$ cat src/rtl/alu_op_sequencer.sv
// Request/response sequencer that decodes aluop/funct, drives a combinational ALU,
// waits SETTLE_CYCLES edges and returns the sampled result. Optional check: ALU_SEQ_SELFCHECK_EN.
module alu_op_sequencer #(
  parameter int unsigned WIDTH         = 32,
  parameter int unsigned SETTLE_CYCLES = 1
) (
  input  logic             clk,
  input  logic             reset_n,
  input  logic             req_valid,
  output logic             req_ready,
  input  logic [1:0]       req_aluop,
  input  logic [5:0]       req_funct,
  input  logic [WIDTH-1:0] req_a,
  input  logic [WIDTH-1:0] req_b,
  output logic [WIDTH-1:0] alu_a,
  output logic [WIDTH-1:0] alu_b,
  output logic [2:0]       alu_f,
  input  logic [WIDTH-1:0] alu_y,
  input  logic             alu_zero,
  output logic             rsp_valid,
  input  logic             rsp_ready,
  output logic [WIDTH-1:0] rsp_result,
  output logic             rsp_zero,
  output logic             rsp_illegal,
  output logic             rsp_mismatch
);

  localparam int unsigned CNT_W = 4;

  localparam logic [2:0] F_AND = 3'b000;
  localparam logic [2:0] F_OR  = 3'b001;
  localparam logic [2:0] F_ADD = 3'b010;
  localparam logic [2:0] F_SUB = 3'b110;
  localparam logic [2:0] F_SLT = 3'b111;

  typedef enum logic [1:0] {
    ST_IDLE   = 2'd0,
    ST_SETTLE = 2'd1,
    ST_RESP   = 2'd2
  } state_e;

  state_e             state_q, state_d;
  logic [CNT_W-1:0]   cnt_q, cnt_d;
  logic               req_ready_q, req_ready_d;
  logic               rsp_valid_q, rsp_valid_d;
  logic [WIDTH-1:0]   alu_a_q, alu_a_d;
  logic [WIDTH-1:0]   alu_b_q, alu_b_d;
  logic [2:0]         alu_f_q, alu_f_d;
  logic [WIDTH-1:0]   rsp_result_q, rsp_result_d;
  logic               rsp_zero_q, rsp_zero_d;
  logic               rsp_illegal_q, rsp_illegal_d;
  logic               rsp_mismatch_q, rsp_mismatch_d;

  logic [2:0]         dec_f_c;
  logic               dec_legal_c;
  logic               mismatch_c;

  // MIPS-style aluop/funct to ALU function code
  always_comb begin
    dec_f_c     = F_AND;
    dec_legal_c = 1'b1;
    unique case (req_aluop)
      2'b00: dec_f_c = F_ADD;
      2'b01: dec_f_c = F_SUB;
      2'b10: begin
        unique case (req_funct)
          6'b100000: dec_f_c = F_ADD;
          6'b100010: dec_f_c = F_SUB;
          6'b100100: dec_f_c = F_AND;
          6'b100101: dec_f_c = F_OR;
          6'b101010: dec_f_c = F_SLT;
          default:   dec_legal_c = 1'b0;
        endcase
      end
      default: dec_legal_c = 1'b0;
    endcase
  end

`ifdef ALU_SEQ_SELFCHECK_EN
  logic [WIDTH-1:0] exp_y_c;

  // Reference result from the operands currently driven onto the ALU
  always_comb begin
    exp_y_c = '0;
    unique case (alu_f_q)
      F_AND:   exp_y_c = alu_a_q & alu_b_q;
      F_OR:    exp_y_c = alu_a_q | alu_b_q;
      F_ADD:   exp_y_c = alu_a_q + alu_b_q;
      F_SUB:   exp_y_c = alu_a_q - alu_b_q;
      F_SLT:   exp_y_c = WIDTH'($signed(alu_a_q) < $signed(alu_b_q));
      default: exp_y_c = '0;
    endcase
    mismatch_c = (alu_y != exp_y_c) || (alu_zero != (exp_y_c == '0));
  end
`else
  assign mismatch_c = 1'b0;
`endif

  // Next-state and registered-output logic
  always_comb begin
    state_d        = state_q;
    cnt_d          = cnt_q;
    req_ready_d    = req_ready_q;
    rsp_valid_d    = rsp_valid_q;
    alu_a_d        = alu_a_q;
    alu_b_d        = alu_b_q;
    alu_f_d        = alu_f_q;
    rsp_result_d   = rsp_result_q;
    rsp_zero_d     = rsp_zero_q;
    rsp_illegal_d  = rsp_illegal_q;
    rsp_mismatch_d = rsp_mismatch_q;

    unique case (state_q)
      ST_IDLE: begin
        if (req_valid && req_ready_q) begin
          req_ready_d    = 1'b0;
          rsp_mismatch_d = 1'b0;
          if (dec_legal_c) begin
            alu_a_d = req_a;
            alu_b_d = req_b;
            alu_f_d = dec_f_c;
            cnt_d   = CNT_W'(SETTLE_CYCLES - 1);
            state_d = ST_SETTLE;
          end else begin
            rsp_result_d  = '0;
            rsp_zero_d    = 1'b0;
            rsp_illegal_d = 1'b1;
            rsp_valid_d   = 1'b1;
            state_d       = ST_RESP;
          end
        end
      end
      ST_SETTLE: begin
        if (cnt_q == '0) begin
          rsp_result_d   = alu_y;
          rsp_zero_d     = alu_zero;
          rsp_illegal_d  = 1'b0;
          rsp_mismatch_d = mismatch_c;
          rsp_valid_d    = 1'b1;
          state_d        = ST_RESP;
        end else begin
          cnt_d = cnt_q - CNT_W'(1);
        end
      end
      ST_RESP: begin
        if (rsp_ready) begin
          rsp_valid_d = 1'b0;
          req_ready_d = 1'b1;
          state_d     = ST_IDLE;
        end
      end
      default: begin
        rsp_valid_d = 1'b0;
        req_ready_d = 1'b1;
        state_d     = ST_IDLE;
      end
    endcase
  end

  always_ff @(posedge clk or negedge reset_n) begin
    if (!reset_n) begin
      state_q        <= ST_IDLE;
      cnt_q          <= '0;
      req_ready_q    <= 1'b1;
      rsp_valid_q    <= 1'b0;
      alu_a_q        <= '0;
      alu_b_q        <= '0;
      alu_f_q        <= 3'b000;
      rsp_result_q   <= '0;
      rsp_zero_q     <= 1'b0;
      rsp_illegal_q  <= 1'b0;
      rsp_mismatch_q <= 1'b0;
    end else begin
      state_q        <= state_d;
      cnt_q          <= cnt_d;
      req_ready_q    <= req_ready_d;
      rsp_valid_q    <= rsp_valid_d;
      alu_a_q        <= alu_a_d;
      alu_b_q        <= alu_b_d;
      alu_f_q        <= alu_f_d;
      rsp_result_q   <= rsp_result_d;
      rsp_zero_q     <= rsp_zero_d;
      rsp_illegal_q  <= rsp_illegal_d;
      rsp_mismatch_q <= rsp_mismatch_d;
    end
  end

  assign req_ready    = req_ready_q;
  assign rsp_valid    = rsp_valid_q;
  assign alu_a        = alu_a_q;
  assign alu_b        = alu_b_q;
  assign alu_f        = alu_f_q;
  assign rsp_result   = rsp_result_q;
  assign rsp_zero     = rsp_zero_q;
  assign rsp_illegal  = rsp_illegal_q;
  assign rsp_mismatch = rsp_mismatch_q;

endmodule

$ cat config.mk
export PLATFORM = ihp-sg13g2
export DESIGN_NAME = alu_op_sequencer
export DESIGN_NICKNAME = d
export VERILOG_FILES = /design/src/rtl/alu_op_sequencer.sv
export SDC_FILE = /design/constraint.sdc
export NUM_CORES = 1
export LEC_CHECK = 0
export BUFFER_PORTS_ARGS = -buffer_cell sg13g2_buf_2
export CORE_MARGIN = 20
export CORE_UTILIZATION = 52
export DETAILED_ROUTE_END_ITERATION = 10
export PLACE_DENSITY = 0.87
export SYNTH_ARGS = -nofsm -noshare
export SYNTH_HDL_FRONTEND = slang
export SYNTH_SLANG_ARGS = --single-unit
$ cat constraint.sdc
create_clock -name clk -period 3.9 [get_ports clk]
set_clock_uncertainty 0.15 [all_clocks]
set_input_delay 1.17 -clock clk [delete_from_list [all_inputs] [get_ports clk]]
set_output_delay 1.17 -clock clk [all_outputs]
set_load 0.005 [all_outputs]
==> impl_metrics.xml, run 1 <==
<?xml version="1.0" encoding="UTF-8"?>
<metrics>
  <group name="worst_setup_path">
    <metric name="worstSetupPathType" unit="">input port to flip-flop</metric>
    <metric name="worstPathArrival" unit="ps">2630</metric>
    <metric name="cp_max_fo" unit="">8</metric>
    <metric name="critical_path_required" unit="ps">3970</metric>
    <metric name="timing.critical_path.from_type" unit="">input port</metric>
    <metric name="setup.worst_path.end_class" unit="">flip-flop</metric>
  </group>
  <group name="place">
    <metric name="placed_cells" unit="">590</metric>
    <metric name="routabilityCongestion" unit="">0.592</metric>
    <metric name="port-buffer-count" unit="">211</metric>
    <metric name="place_hpwl" unit="um">16000</metric>
  </group>
  <group name="synth">
    <metric name="synth.mux.area_fraction" unit="%">15.1</metric>
    <metric name="synth_seq_area_share" unit="%">64.7</metric>
    <metric name="summed_instance_area_of_the_synthesized_netlist" unit="sq mm">0.00826</metric>
    <metric name="post_synth_inst_count" unit="">359</metric>
    <metric name="netlist_top_cells_area" unit="">dfrbpq_1 65%, mux2_1 13%, o21ai_1 4.6%</metric>
    <metric name="synth_top_area_cell" unit="">dfrbpq_1</metric>
    <metric name="main_combinational_cell_family_by_area_after_synthesis" unit="">multiplexers</metric>
    <metric name="synth_top_cell_area_share" unit="%">64.7</metric>
    <metric name="post_synth_num_cell_types" unit="">32</metric>
    <metric name="synthesized_nets" unit="">468</metric>
    <metric name="parity_gate_share_of_the_synthesized_area_counting_xor_and_xnor_cells" unit="%">0</metric>
    <metric name="synthesis.yosys.warnings" unit="">1</metric>
    <metric name="ys_seq_elements" unit="">109</metric>
    <metric name="synth-compound-area-share" unit="%">6.37</metric>
    <metric name="yosys.area_share.simple" unit="%">7.43</metric>
    <metric name="syn_area_per_cell" unit="sq um">23.0</metric>
  </group>
  <group name="clock_network">
    <metric name="tritoncts" unit="">built</metric>
    <metric name="postCtsResizedCells" unit="">0</metric>
    <metric name="clockRootBuffer" unit="">buf_4</metric>
    <metric name="cts.clk_slew.worst_paths" unit="ps">40</metric>
    <metric name="cts_inserted_buffers" unit="">17</metric>
    <metric name="holdBufCountCts" unit="">0</metric>
    <metric name="cts_max_path_buffers" unit="">2</metric>
    <metric name="cts_htree_levels" unit="">4</metric>
    <metric name="source_to_sink_clock_delay_at_the_later_pin_of_the_worst_skew_pair" unit="ps">340</metric>
    <metric name="clock_sink_count" unit="">109</metric>
    <metric name="post_cts_repair_timing_setup_buffer_count" unit="">0</metric>
  </group>
  <group name="run_status">
    <metric name="failed_checks" unit="">fanout limit</metric>
    <metric name="run_status" unit="">complete, but fails checks</metric>
  </group>
  <group name="route">
    <metric name="routed-wl-metal4" unit="um">539</metric>
    <metric name="detail_route.wl_per_cell" unit="um">31.3</metric>
    <metric name="number_of_search_and_repair_iterations_in_the_first_detailed_routing_pass" unit="">4</metric>
    <metric name="drt-vias-per-instance" unit="">5.75</metric>
    <metric name="drt_first_iter_violations" unit="">116</metric>
    <metric name="wl_metal3" unit="um">7660</metric>
    <metric name="detail_route.wirelength.metal2" unit="um">10900</metric>
    <metric name="route.final.wire_length" unit="um">19100</metric>
    <metric name="drc" unit="">0</metric>
    <metric name="num_vias" unit="">3510</metric>
    <metric name="ant_nets" unit="">0</metric>
  </group>
  <group name="pwr">
    <metric name="sequentialPowerShare" unit="%">64.7</metric>
    <metric name="power.density_cell_area" unit="mW/mm^2">326</metric>
    <metric name="static_leakage_power" unit="nW">368</metric>
    <metric name="switching_share" unit="%">18.8</metric>
    <metric name="p_clk_share" unit="%">16.5</metric>
    <metric name="vdd_drop_max" unit="mV">4.52</metric>
    <metric name="cellInternalPower" unit="mW">2.79</metric>
    <metric name="p_sw" unit="mW">0.645</metric>
    <metric name="comb_power_share" unit="%">18.8</metric>
  </group>
  <group name="floorplanning">
    <metric name="die_w" unit="um">166</metric>
    <metric name="nWellTaps" unit="">0</metric>
    <metric name="fp.coreArea" unit="sq mm">0.0152</metric>
    <metric name="die-height" unit="um">166</metric>
    <metric name="die-area" unit="sq mm">0.0276</metric>
    <metric name="row_count" unit="">32</metric>
    <metric name="top_level_ports" unit="">213</metric>
    <metric name="initial_util" unit="%">54.3</metric>
  </group>
  <group name="layout">
    <metric name="final-seq-area" unit="sq mm">0.00534</metric>
    <metric name="fin_util" unit="%">69.2</metric>
    <metric name="antennaDiodeCount" unit="">0</metric>
    <metric name="multi_input_gate_area_in_the_final_layout" unit="sq mm">0.00239</metric>
    <metric name="fillCellCount" unit="">685</metric>
    <metric name="drive_above_1_share" unit="%">39.3</metric>
    <metric name="layoutNonFillerInstCount" unit="">610</metric>
    <metric name="layout-area-overhead-vs-synth" unit="%">27.5</metric>
    <metric name="design.final.nets" unit="">718</metric>
  </group>
  <group name="min_path">
    <metric name="holdCritPathClass" unit="">flip-flop to flip-flop</metric>
  </group>
  <group name="global_routing">
    <metric name="overflow_after_grt" unit="">0</metric>
    <metric name="grt_start_max_net_pins" unit="">17</metric>
    <metric name="grt_pass1_wl" unit="um">28300</metric>
    <metric name="antenna_found_initial" unit="">0</metric>
    <metric name="grt_pass1_vias" unit="">3676</metric>
    <metric name="gr-usage-all-layers" unit="%">9.29</metric>
  </group>
  <group name="timing">
    <metric name="measured_slew_at_the_worst_slew_check_pin" unit="ps">410</metric>
    <metric name="grt_setup_unrepaired" unit="">no</metric>
    <metric name="fin_crit" unit="ps">2560</metric>
    <metric name="timing.max_slew.rel_slack" unit="%">83.7</metric>
    <metric name="totalNegativeSetupSlack" unit="ps">0</metric>
    <metric name="drv_fanout" unit="">1</metric>
    <metric name="slew_violations" unit="">0</metric>
    <metric name="share_of_the_clock_period_used_by_the_worst_path_after_layout" unit="%">65.6</metric>
    <metric name="max_freq" unit="MHz">391</metric>
    <metric name="hold_viol" unit="">0</metric>
    <metric name="final-setup-viol-count" unit="">0</metric>
  </group>
  <group name="flow_run">
    <metric name="maxCapViolCount" unit="">0</metric>
  </group>
</metrics>
critical path, cell delays in order:
cell     delay (ps)
buf_2            70
mux2_1          170
or4_2           250
a21oi_2         190
buf_1           180
buf_1           140
buf_1           230
mux2_2          230
stage by stage:
stage	area [sq um]	setup slack, ps	total power, mW	hold WS [ps]
floorplan	8260	1510	2.44	120
global placement	10100	1040	2.86	127
detailed placement	10100	967	2.89	134
CTS	10500	1330	3.46	152
global route	10500	1240	3.57	167
finish	10500	1340	3.43	146
routing by layer:
layer / global-route usage (%) / part of all wire, % / vias up
Metal4: 0.390 / 2.8 / 0
Metal2: 25.0 / 57 / 1635
Metal3: 13.2 / 40 / 80
Metal1: - / - / 1795
Metal5: 0 / 0 / -
final timing paths:
check / start / endpoint / slack, ps / depth (start not counted)
max: req_funct[2] / alu_b[15]$_DFFE_PN0P_ / 1340 / 8
min: rsp_illegal$_DFFE_PN0P_ / rsp_illegal$_DFFE_PN0P_ / 150 / 2
max reg2reg: state_q[0]$_DFFE_PN0P_ / rsp_result[16]$_DFFE_PN0P_ / 2130 / 6
min reg2reg: rsp_illegal$_DFFE_PN0P_ / rsp_illegal$_DFFE_PN0P_ / 150 / 2
max in group asynchronous: reset_n / alu_b[3]$_DFFE_PN0P_ / 1970 / 4
min in group asynchronous: reset_n / alu_a[6]$_DFFE_PN0P_ / 910 / 1
power by group through the flow:
stage	combinational, mW	clock (mW)	sequential, mW
after floorplan	0.225	0	2.22
after global placement	0.636	0	2.22
after detailed placement	0.659	0	2.24
after CTS	0.659	0.576	2.22
after global routing	0.705	0.612	2.25
final	0.647	0.565	2.22
cell families after synthesis:
kind of cell / after synthesis
simple gates: 72
flops: 109
compound gates: 55
mux: 68
buf+inv: 54
other cells: 1
layout make-up:
cell class / count / share of cell area, %
Clock buffer: 17 / 3.72
Timing Repair Buffer: 249 / 20.8
Inverter: 36 / 1.86
Tie cell: 1 / 0.0689
Sequential cell: 109 / 50.7
Clock inverter: 3 / 0.155
Multi-Input combinational cell: 195 / 22.7
cell usage after synthesis:
cell type / count
buf_4: 2
mux2_2: 8
buf_2: 4
nor4_1: 3
nand2b_1: 4
nand3_1: 5
buf_16: 2
a21o_1: 3
o21ai_1: 42
or4_1: 1
and4_1: 1
nand4_1: 1
nor2b_1: 4
dfrbpq_1: 109
a21oi_1: 5
or3_1: 1
mux2_1: 60
buf_1: 4
nand2_2: 1
nand2b_2: 1
or4_2: 1
a221oi_1: 1
and2_1: 2
nand3b_1: 1
buf_8: 6
nor3_1: 2
inv_1: 36
a22oi_1: 3
a21oi_2: 1
nor2_1: 9
nand2_1: 35
tielo: 1
cells in the final DEF (no fill, tap or decap), drive strengths merged:
cell type / Yosys / layout
or4: 2 / 2
nand2: 36 / 36
a21oi: 6 / 6
dfrbpq: 109 / 109
a221oi: 1 / 1
mux2: 68 / 68
nand4: 1 / 1
or3: 1 / 1
o21ai: 42 / 42
a22oi: 3 / 3
and2: 2 / 2
a21o: 3 / 3
nand3b: 1 / 1
nor4: 3 / 3
tielo: 1 / 1
nand2b: 5 / 5
nor2b: 4 / 4
buf: 18 / 266
nor2: 9 / 9
inv: 36 / 39
nor3: 2 / 2
and4: 1 / 1
nand3: 5 / 5
state kept, by name, indices dropped and copies added (netlist names):
name	flops
cnt_q	4
req_ready	1
rsp_result	32
state_q	2
rsp_zero	1
alu_b	32
alu_f	3
alu_a	32
rsp_illegal	1
rsp_valid	1
No activity file was read; power rests on OpenSTA's default activity.
==> run 2, diff against run 1 <==
--- a/config.mk
+++ b/config.mk
@@ -5,11 +5,12 @@
 export SDC_FILE = /design/constraint.sdc
 export NUM_CORES = 1
 export LEC_CHECK = 0
+export ABC_AREA = 1
 export BUFFER_PORTS_ARGS = -buffer_cell sg13g2_buf_2
 export CORE_MARGIN = 20
-export CORE_UTILIZATION = 52
+export CORE_UTILIZATION = 45
 export DETAILED_ROUTE_END_ITERATION = 10
-export PLACE_DENSITY = 0.87
+export PLACE_DENSITY = 0.78
 export SYNTH_ARGS = -nofsm -noshare
 export SYNTH_HDL_FRONTEND = slang
 export SYNTH_SLANG_ARGS = --single-unit
==> constraint.sdc (replaced) <==
create_clock -name clk -period 2.3 [get_ports clk]
set_clock_uncertainty 0.15 [all_clocks]
set_input_delay 0.69 -clock clk [delete_from_list [all_inputs] [get_ports clk]]
set_output_delay 0.69 -clock clk [all_outputs]
set_load 0.005 [all_outputs]
==> run 2 against run 1 <==
Against the previous run:
- the flow still finishes with violations (fanout limit)
- setup slack lost 1000 ps
- non-clock buffer count grew 30
- synthesized area grew 6.8%
- combinational power grew to 2.7 times the previous value
- count of clock-buffer cells in the layout is the same
- wire length grew 11%
- die area grew 18%
- register-to-register slack lost 1500 ps
==> impl_metrics.xml, run 2 <==
<?xml version="1.0" encoding="UTF-8"?>
<metrics>
  <group name="timing">
    <metric name="fin_hold_ws" unit="ps">139</metric>
    <metric name="fin_crit" unit="ps">1960</metric>
    <metric name="drv_fanout" unit="">1</metric>
    <metric name="measured_slew_at_the_worst_slew_check_pin" unit="ps">283</metric>
    <metric name="timing.max_slew.rel_slack" unit="%">88.7</metric>
    <metric name="share_of_the_clock_period_used_by_the_worst_path_after_layout" unit="%">85.2</metric>
    <metric name="slew_violations" unit="">0</metric>
    <metric name="totalNegativeSetupSlack" unit="ps">0</metric>
    <metric name="grt_setup_unrepaired" unit="">no</metric>
    <metric name="hold_viol" unit="">0</metric>
    <metric name="final-setup-viol-count" unit="">0</metric>
    <metric name="max_freq" unit="MHz">510</metric>
  </group>
  <group name="global_routing">
    <metric name="grt_start_max_net_pins" unit="">17</metric>
    <metric name="gr-usage-all-layers" unit="%">8.75</metric>
    <metric name="antenna_found_initial" unit="">0</metric>
    <metric name="overflow_after_grt" unit="">0</metric>
    <metric name="grt_pass1_vias" unit="">4628</metric>
    <metric name="grt_pass1_wl" unit="um">31500</metric>
  </group>
  <group name="route">
    <metric name="routed-wl-metal4" unit="um">378</metric>
    <metric name="drc" unit="">0</metric>
    <metric name="wl_metal3" unit="um">10300</metric>
    <metric name="num_vias" unit="">4419</metric>
    <metric name="detail_route.wirelength.metal2" unit="um">10500</metric>
    <metric name="detail_route.wl_per_cell" unit="um">26.0</metric>
    <metric name="ant_nets" unit="">0</metric>
    <metric name="route.final.wire_length" unit="um">21200</metric>
    <metric name="drt-vias-per-instance" unit="">5.43</metric>
    <metric name="drt_first_iter_violations" unit="">232</metric>
    <metric name="number_of_search_and_repair_iterations_in_the_first_detailed_routing_pass" unit="">4</metric>
  </group>
  <group name="clock_network">
    <metric name="postCtsResizedCells" unit="">0</metric>
    <metric name="cts.clk_slew.worst_paths" unit="ps">30</metric>
    <metric name="clock_sink_count" unit="">109</metric>
    <metric name="holdBufCountCts" unit="">0</metric>
    <metric name="clockRootBuffer" unit="">buf_8</metric>
    <metric name="cts_inserted_buffers" unit="">17</metric>
    <metric name="cts_htree_levels" unit="">4</metric>
    <metric name="source_to_sink_clock_delay_at_the_later_pin_of_the_worst_skew_pair" unit="ps">290</metric>
    <metric name="post_cts_repair_timing_setup_buffer_count" unit="">0</metric>
    <metric name="cts_max_path_buffers" unit="">2</metric>
    <metric name="tritoncts" unit="">built</metric>
  </group>
  <group name="worst_setup_path">
    <metric name="cp_slowest_stage_delay" unit="ps">240</metric>
    <metric name="timing.critical_path.from_type" unit="">input port</metric>
    <metric name="critical_path.cell_chain" unit="">buf_2, nor2_1, nand2_1, nor2_1, nor2b_2, nand2_1, nand2_1, buf_4, buf_1, buf_2, o21ai_1</metric>
    <metric name="cp_common_cell" unit="">nand2_1</metric>
    <metric name="crit_path_top_delay_cell" unit="">nand2_1</metric>
    <metric name="worstPathArrival" unit="ps">1960</metric>
    <metric name="critical_path_required" unit="ps">2300</metric>
    <metric name="worstSetupPathType" unit="">input port to flip-flop</metric>
    <metric name="cp_max_fo" unit="">8</metric>
    <metric name="setup.worst_path.end_class" unit="">flip-flop</metric>
  </group>
  <group name="place">
    <metric name="place_hpwl" unit="um">17600</metric>
    <metric name="placed_cells" unit="">794</metric>
    <metric name="routabilityCongestion" unit="">0.600</metric>
    <metric name="port-buffer-count" unit="">211</metric>
  </group>
  <group name="synth">
    <metric name="synth_seq_area_share" unit="%">60.6</metric>
    <metric name="netlist_top_cells_area" unit="">dfrbpq_1 61%, nand2_1 13%, o21ai_1 7.1%</metric>
    <metric name="yosys.area_share.simple" unit="%">22.8</metric>
    <metric name="post_synth_inst_count" unit="">546</metric>
    <metric name="synthesized_nets" unit="">655</metric>
    <metric name="parity_gate_share_of_the_synthesized_area_counting_xor_and_xnor_cells" unit="%">0.165</metric>
    <metric name="synth.mux.area_fraction" unit="%">0</metric>
    <metric name="synthesis.yosys.warnings" unit="">1</metric>
    <metric name="synthFlopType" unit="">dfrbpq_1</metric>
    <metric name="synth.most_common_cell" unit="">nand2_1</metric>
    <metric name="post_synth_num_cell_types" unit="">22</metric>
    <metric name="summed_instance_area_of_the_synthesized_netlist" unit="sq mm">0.00882</metric>
    <metric name="synth-compound-area-share" unit="%">7.65</metric>
    <metric name="ys_seq_elements" unit="">109</metric>
    <metric name="synth_top_cell_area_share" unit="%">60.6</metric>
    <metric name="syn_area_per_cell" unit="sq um">16.2</metric>
    <metric name="main_combinational_cell_family_by_area_after_synthesis" unit="">simple AND/OR/NAND/NOR gates</metric>
    <metric name="yosys-top-cells-count" unit="">156 x nand2_1, 109 x dfrbpq_1, 78 x inv_1</metric>
    <metric name="synth_top_area_cell" unit="">dfrbpq_1</metric>
  </group>
  <group name="floorplanning">
    <metric name="die-area" unit="sq mm">0.0324</metric>
    <metric name="die_w" unit="um">180</metric>
    <metric name="die-height" unit="um">180</metric>
    <metric name="initial_util" unit="%">46.4</metric>
    <metric name="nWellTaps" unit="">0</metric>
    <metric name="fp.coreArea" unit="sq mm">0.0190</metric>
    <metric name="top_level_ports" unit="">213</metric>
    <metric name="row_count" unit="">36</metric>
  </group>
  <group name="pwr">
    <metric name="static_leakage_power" unit="nW">534</metric>
    <metric name="vdd_drop_max" unit="mV">8.95</metric>
    <metric name="power.density_cell_area" unit="mW/mm^2">619</metric>
    <metric name="report.power.total" unit="mW">7.26</metric>
  </group>
  <group name="run_status">
    <metric name="failed_checks" unit="">fanout limit</metric>
    <metric name="run_status" unit="">complete, but fails checks</metric>
  </group>
  <group name="layout">
    <metric name="layout_commonest_cell" unit="">buf_2</metric>
    <metric name="drive_above_1_share" unit="%">30.7</metric>
    <metric name="mostFrequentLayoutCells" unit="">218 x buf_2, 156 x nand2_1, 109 x dfrbpq_1</metric>
    <metric name="design.final.nets" unit="">922</metric>
    <metric name="layout-area-overhead-vs-synth" unit="%">32.9</metric>
    <metric name="antennaDiodeCount" unit="">0</metric>
    <metric name="layoutNonFillerInstCount" unit="">814</metric>
  </group>
  <group name="flow_run">
    <metric name="maxCapViolCount" unit="">0</metric>
  </group>
  <group name="min_path">
    <metric name="holdCritPathClass" unit="">flip-flop to flip-flop</metric>
  </group>
</metrics>
[run 2: metrics by stage]
step / instance area [sq um] / util (%) / setup slack, ps
floorplan: 8820 / - / 619
global placement: 10900 / 57.6 / 240
detailed placement: 11000 / 57.6 / 52.5
CTS: 11700 / 61.7 / 311
global route: 11700 / 61.7 / 133
finish: 11700 / 61.7 / 340
[run 2: area by class of cell]
cell class              instances  area (sq um)
flip-flops and latches        109          5340
tie cells                       1          7.26
repair buffers                279          2490
fillers                      1015          7290
multi-input cells             327          2700
inverters                      78           425
clock buffers                  17           749
clock inverters                 3          16.3
[run 2: metal layers]
metal | up-vias | part of all wire, % | track usage, %
Metal1 | 2310 | - | -
Metal2 | 2020 | 49 | 20.3
Metal3 | 87 | 49 | 15.0
Metal4 | 2 | 1.8 | 0.226
Metal5 | - | 0.024 | 0
[run 2: worst paths after layout]
kind                                               to                  startpoint  slack [ps]  cells after the start
setup / recovery                alu_a[10]$_DFFE_PN0P_                req_funct[0]         340                     11
hold / removal             rsp_result[11]$_DFFE_PN0P_  rsp_result[11]$_DFFE_PN0P_         140                      2
setup reg to reg                alu_a[10]$_DFFE_PN0P_      state_q[1]$_DFFE_PN0P_         640                      6
hold reg to reg            rsp_result[11]$_DFFE_PN0P_  rsp_result[11]$_DFFE_PN0P_         140                      2
max in group asynchronous        alu_b[0]$_DFFE_PN0P_                     reset_n         990                      3
min in group asynchronous  rsp_result[21]$_DFFE_PN0P_                     reset_n         480                      1
[run 2: critical path, delay by kind of cell]
kind                   cells  cell delay [ps]
buffers and inverters      4              510
AOI/OAI and AO/OA          1              120
and+or+nand+nor            6              640
[run 2: cells by family after synthesis]
kind of cell	Yosys count
AOI/OAI and AO/OA	74
other	1
and+or+nand+nor	252
xor gates and xnor gates	1
DFF	109
buffers and inverters	109
[run 2: report_power, final]
group	internal (mW)	switching, mW
combinational	0.791	0.969
sequential	3.65	0.285
clock	1.04	0.521
==> run 3, diff against run 2 <==
--- a/config.mk
+++ b/config.mk
@@ -11,6 +11,8 @@
 export CORE_UTILIZATION = 45
 export DETAILED_ROUTE_END_ITERATION = 10
 export PLACE_DENSITY = 0.78
+export REMOVE_ABC_BUFFERS = 1
+export SLEW_MARGIN = 20
 export SYNTH_ARGS = -nofsm -noshare
 export SYNTH_HDL_FRONTEND = slang
 export SYNTH_SLANG_ARGS = --single-unit
==> run 3 against run 2 <==
Against the previous run:
- the flow still finishes with violations (fanout limit)
- via count fell by 2.1%
- register-to-register slack better by 150 ps
- global-route usage about the same
- critical endpoint is now alu_b[19]$_DFFE_PN0P_
- largest cell class unchanged
- highest routed layer is now Metal4
==> impl_metrics.xml, run 3 (synthesis results as in run 2) <==
<?xml version="1.0" encoding="UTF-8"?>
<metrics>
  <group name="min_path">
    <metric name="worstHoldStart" unit="">alu_a[9]$_DFFE_PN0P_</metric>
    <metric name="holdCritPathClass" unit="">flip-flop to flip-flop</metric>
  </group>
  <group name="clock_network">
    <metric name="source_to_sink_clock_delay_at_the_later_pin_of_the_worst_skew_pair" unit="ps">290</metric>
    <metric name="cts.clk_slew.worst_paths" unit="ps">30</metric>
    <metric name="clock_sink_count" unit="">109</metric>
    <metric name="holdBufCountCts" unit="">0</metric>
    <metric name="cts_inserted_buffers" unit="">17</metric>
    <metric name="clockRootBuffer" unit="">buf_8</metric>
    <metric name="tritoncts" unit="">built</metric>
    <metric name="postCtsResizedCells" unit="">0</metric>
    <metric name="cts_max_path_buffers" unit="">2</metric>
    <metric name="post_cts_repair_timing_setup_buffer_count" unit="">0</metric>
    <metric name="cts_htree_levels" unit="">4</metric>
  </group>
  <group name="layout">
    <metric name="final-seq-area" unit="sq mm">0.00534</metric>
    <metric name="layout-area-overhead-vs-synth" unit="%">32.7</metric>
    <metric name="multi_input_gate_area_in_the_final_layout" unit="sq mm">0.00270</metric>
    <metric name="antennaDiodeCount" unit="">0</metric>
    <metric name="mostFrequentLayoutCells" unit="">215 x buf_2, 156 x nand2_1, 109 x dfrbpq_1</metric>
    <metric name="layout_commonest_cell" unit="">buf_2</metric>
    <metric name="layoutNonFillerInstCount" unit="">815</metric>
    <metric name="drive_above_1_share" unit="%">29.8</metric>
    <metric name="design.final.nets" unit="">923</metric>
    <metric name="fillCellCount" unit="">990</metric>
  </group>
  <group name="worst_setup_path">
    <metric name="crit_path_top_delay_cell" unit="">buf_1</metric>
    <metric name="worstSetupPathType" unit="">input port to flip-flop</metric>
    <metric name="cp_common_cell" unit="">nand2_1</metric>
    <metric name="worstPathArrival" unit="ps">1760</metric>
    <metric name="cp_slowest_stage_delay" unit="ps">170</metric>
    <metric name="cp_max_fo" unit="">8</metric>
    <metric name="timing.critical_path.from_type" unit="">input port</metric>
    <metric name="critPathBufInv" unit="">4</metric>
    <metric name="setup.worst_path.end_class" unit="">flip-flop</metric>
    <metric name="launching_instance_or_port_of_the_critical_path" unit="">req_funct[5]</metric>
    <metric name="critical-path-top-delay-family" unit="">simple AND/OR/NAND/NOR gates</metric>
    <metric name="critical_path.cell_chain" unit="">buf_2, inv_1, nor2_2, nand2_1, nor2_1, nor2b_2, nand2_1, nand2_1, buf_1, buf_1, o21ai_1</metric>
    <metric name="reg2reg_from" unit="">cnt_q[0]$_DFFE_PN0P_</metric>
    <metric name="critical_path_required" unit="ps">2300</metric>
  </group>
  <group name="route">
    <metric name="drt_first_iter_violations" unit="">183</metric>
    <metric name="route.final.wire_length" unit="um">21300</metric>
    <metric name="number_of_search_and_repair_iterations_in_the_first_detailed_routing_pass" unit="">4</metric>
    <metric name="drt-vias-per-instance" unit="">5.31</metric>
    <metric name="ant_nets" unit="">0</metric>
    <metric name="detail_route.wl_per_cell" unit="um">26.2</metric>
    <metric name="drc" unit="">0</metric>
    <metric name="num_vias" unit="">4326</metric>
  </group>
  <group name="global_routing">
    <metric name="globalRoutemetal4Util" unit="%">0.240</metric>
    <metric name="grt_pass1_wl" unit="um">31700</metric>
    <metric name="metal3_usage" unit="%">15.6</metric>
    <metric name="gr-usage-all-layers" unit="%">8.71</metric>
    <metric name="grt_start_max_net_pins" unit="">17</metric>
    <metric name="overflow_after_grt" unit="">0</metric>
    <metric name="antenna_found_initial" unit="">0</metric>
    <metric name="busiest_grt_layer" unit="">Metal2</metric>
    <metric name="grt_pass1_vias" unit="">4670</metric>
    <metric name="metal2_routing_resource_usage_after_global_routing" unit="%">19.4</metric>
  </group>
  <group name="floorplanning">
    <metric name="die-height" unit="um">180</metric>
    <metric name="die_w" unit="um">180</metric>
    <metric name="die-area" unit="sq mm">0.0324</metric>
    <metric name="fp.coreArea" unit="sq mm">0.0190</metric>
    <metric name="nWellTaps" unit="">0</metric>
    <metric name="initial_util" unit="%">46.4</metric>
    <metric name="top_level_ports" unit="">213</metric>
    <metric name="row_count" unit="">36</metric>
  </group>
  <group name="pwr">
    <metric name="vdd_drop_max" unit="mV">6.55</metric>
    <metric name="power.density_cell_area" unit="mW/mm^2">620</metric>
    <metric name="static_leakage_power" unit="nW">537</metric>
    <metric name="report.power.total" unit="mW">7.26</metric>
  </group>
  <group name="timing">
    <metric name="final-setup-viol-count" unit="">0</metric>
    <metric name="hold_viol" unit="">0</metric>
    <metric name="fin_crit" unit="ps">1760</metric>
    <metric name="slew_violations" unit="">0</metric>
    <metric name="share_of_the_clock_period_used_by_the_worst_path_after_layout" unit="%">76.7</metric>
    <metric name="timing.max_slew.rel_slack" unit="%">89.5</metric>
    <metric name="drv_fanout" unit="">1</metric>
    <metric name="fin_hold_ws" unit="ps">138</metric>
    <metric name="measured_slew_at_the_worst_slew_check_pin" unit="ps">264</metric>
    <metric name="setup_slack" unit="ps">537</metric>
    <metric name="max_freq" unit="MHz">567</metric>
    <metric name="grt_setup_unrepaired" unit="">no</metric>
  </group>
  <group name="place">
    <metric name="place_hpwl" unit="um">18000</metric>
    <metric name="port-buffer-count" unit="">211</metric>
    <metric name="dp_slack" unit="ps">251</metric>
    <metric name="placed_cells" unit="">795</metric>
    <metric name="routabilityCongestion" unit="">0.605</metric>
  </group>
  <group name="run_status">
    <metric name="run_status" unit="">complete, but fails checks</metric>
    <metric name="failed_checks" unit="">fanout limit</metric>
  </group>
  <group name="flow_run">
    <metric name="maxCapViolCount" unit="">0</metric>
  </group>
</metrics>
run 3: cell type report:
class	instances	share of cell area [%]
inverters	78	3.63
clock buffers	17	6.40
multi-input cells	327	23.0
repair buffers	280	21.1
clock inverters	3	0.140
tie cells	1	0.0620
flip-flops and latches	109	45.6
run 3: power breakdown:
group          switching, mW  internal (mW)
Combinational          0.971          0.785
Clock                  0.524           1.04
Sequential             0.287           3.65
Total                   1.78           5.48
run 3: worst paths after layout:
kind	cells past startpoint	endpoint	slack (ps)
min	2	alu_a[9]$_DFFE_PN0P_	140
max in group asynchronous	4	rsp_result[20]$_DFFE_PN0P_	940
min in group asynchronous	1	rsp_result[30]$_DFFE_PN0P_	520
max	11	alu_b[19]$_DFFE_PN0P_	540
min reg2reg	2	alu_a[9]$_DFFE_PN0P_	140
max reg2reg	9	rsp_result[25]$_DFFE_PN0P_	790
run 3: per-layer routing:
metal,share of wire (%),wire (um)
Metal3,51,10900
Metal5,0,0
Metal2,47,10100
Metal4,1.6,351
run 3: tightest hold or removal path, delay by kind of cell, from the launching register on:
kind	cells	cell delay, ps
simple gates	1	40
flops	1	170
compound gates	1	40
run 3: through the flow:
step / area (sq um) / utilization (%) / setup TNS (ps)
after detailed placement: 10900 / 57.5 / 0
after global placement: 10900 / 57.5 / 0
after floorplan: 8470 / - / -70260
final: 11700 / 61.6 / 0
after global routing: 11700 / 61.6 / 0
after CTS: 11700 / 61.6 / 0
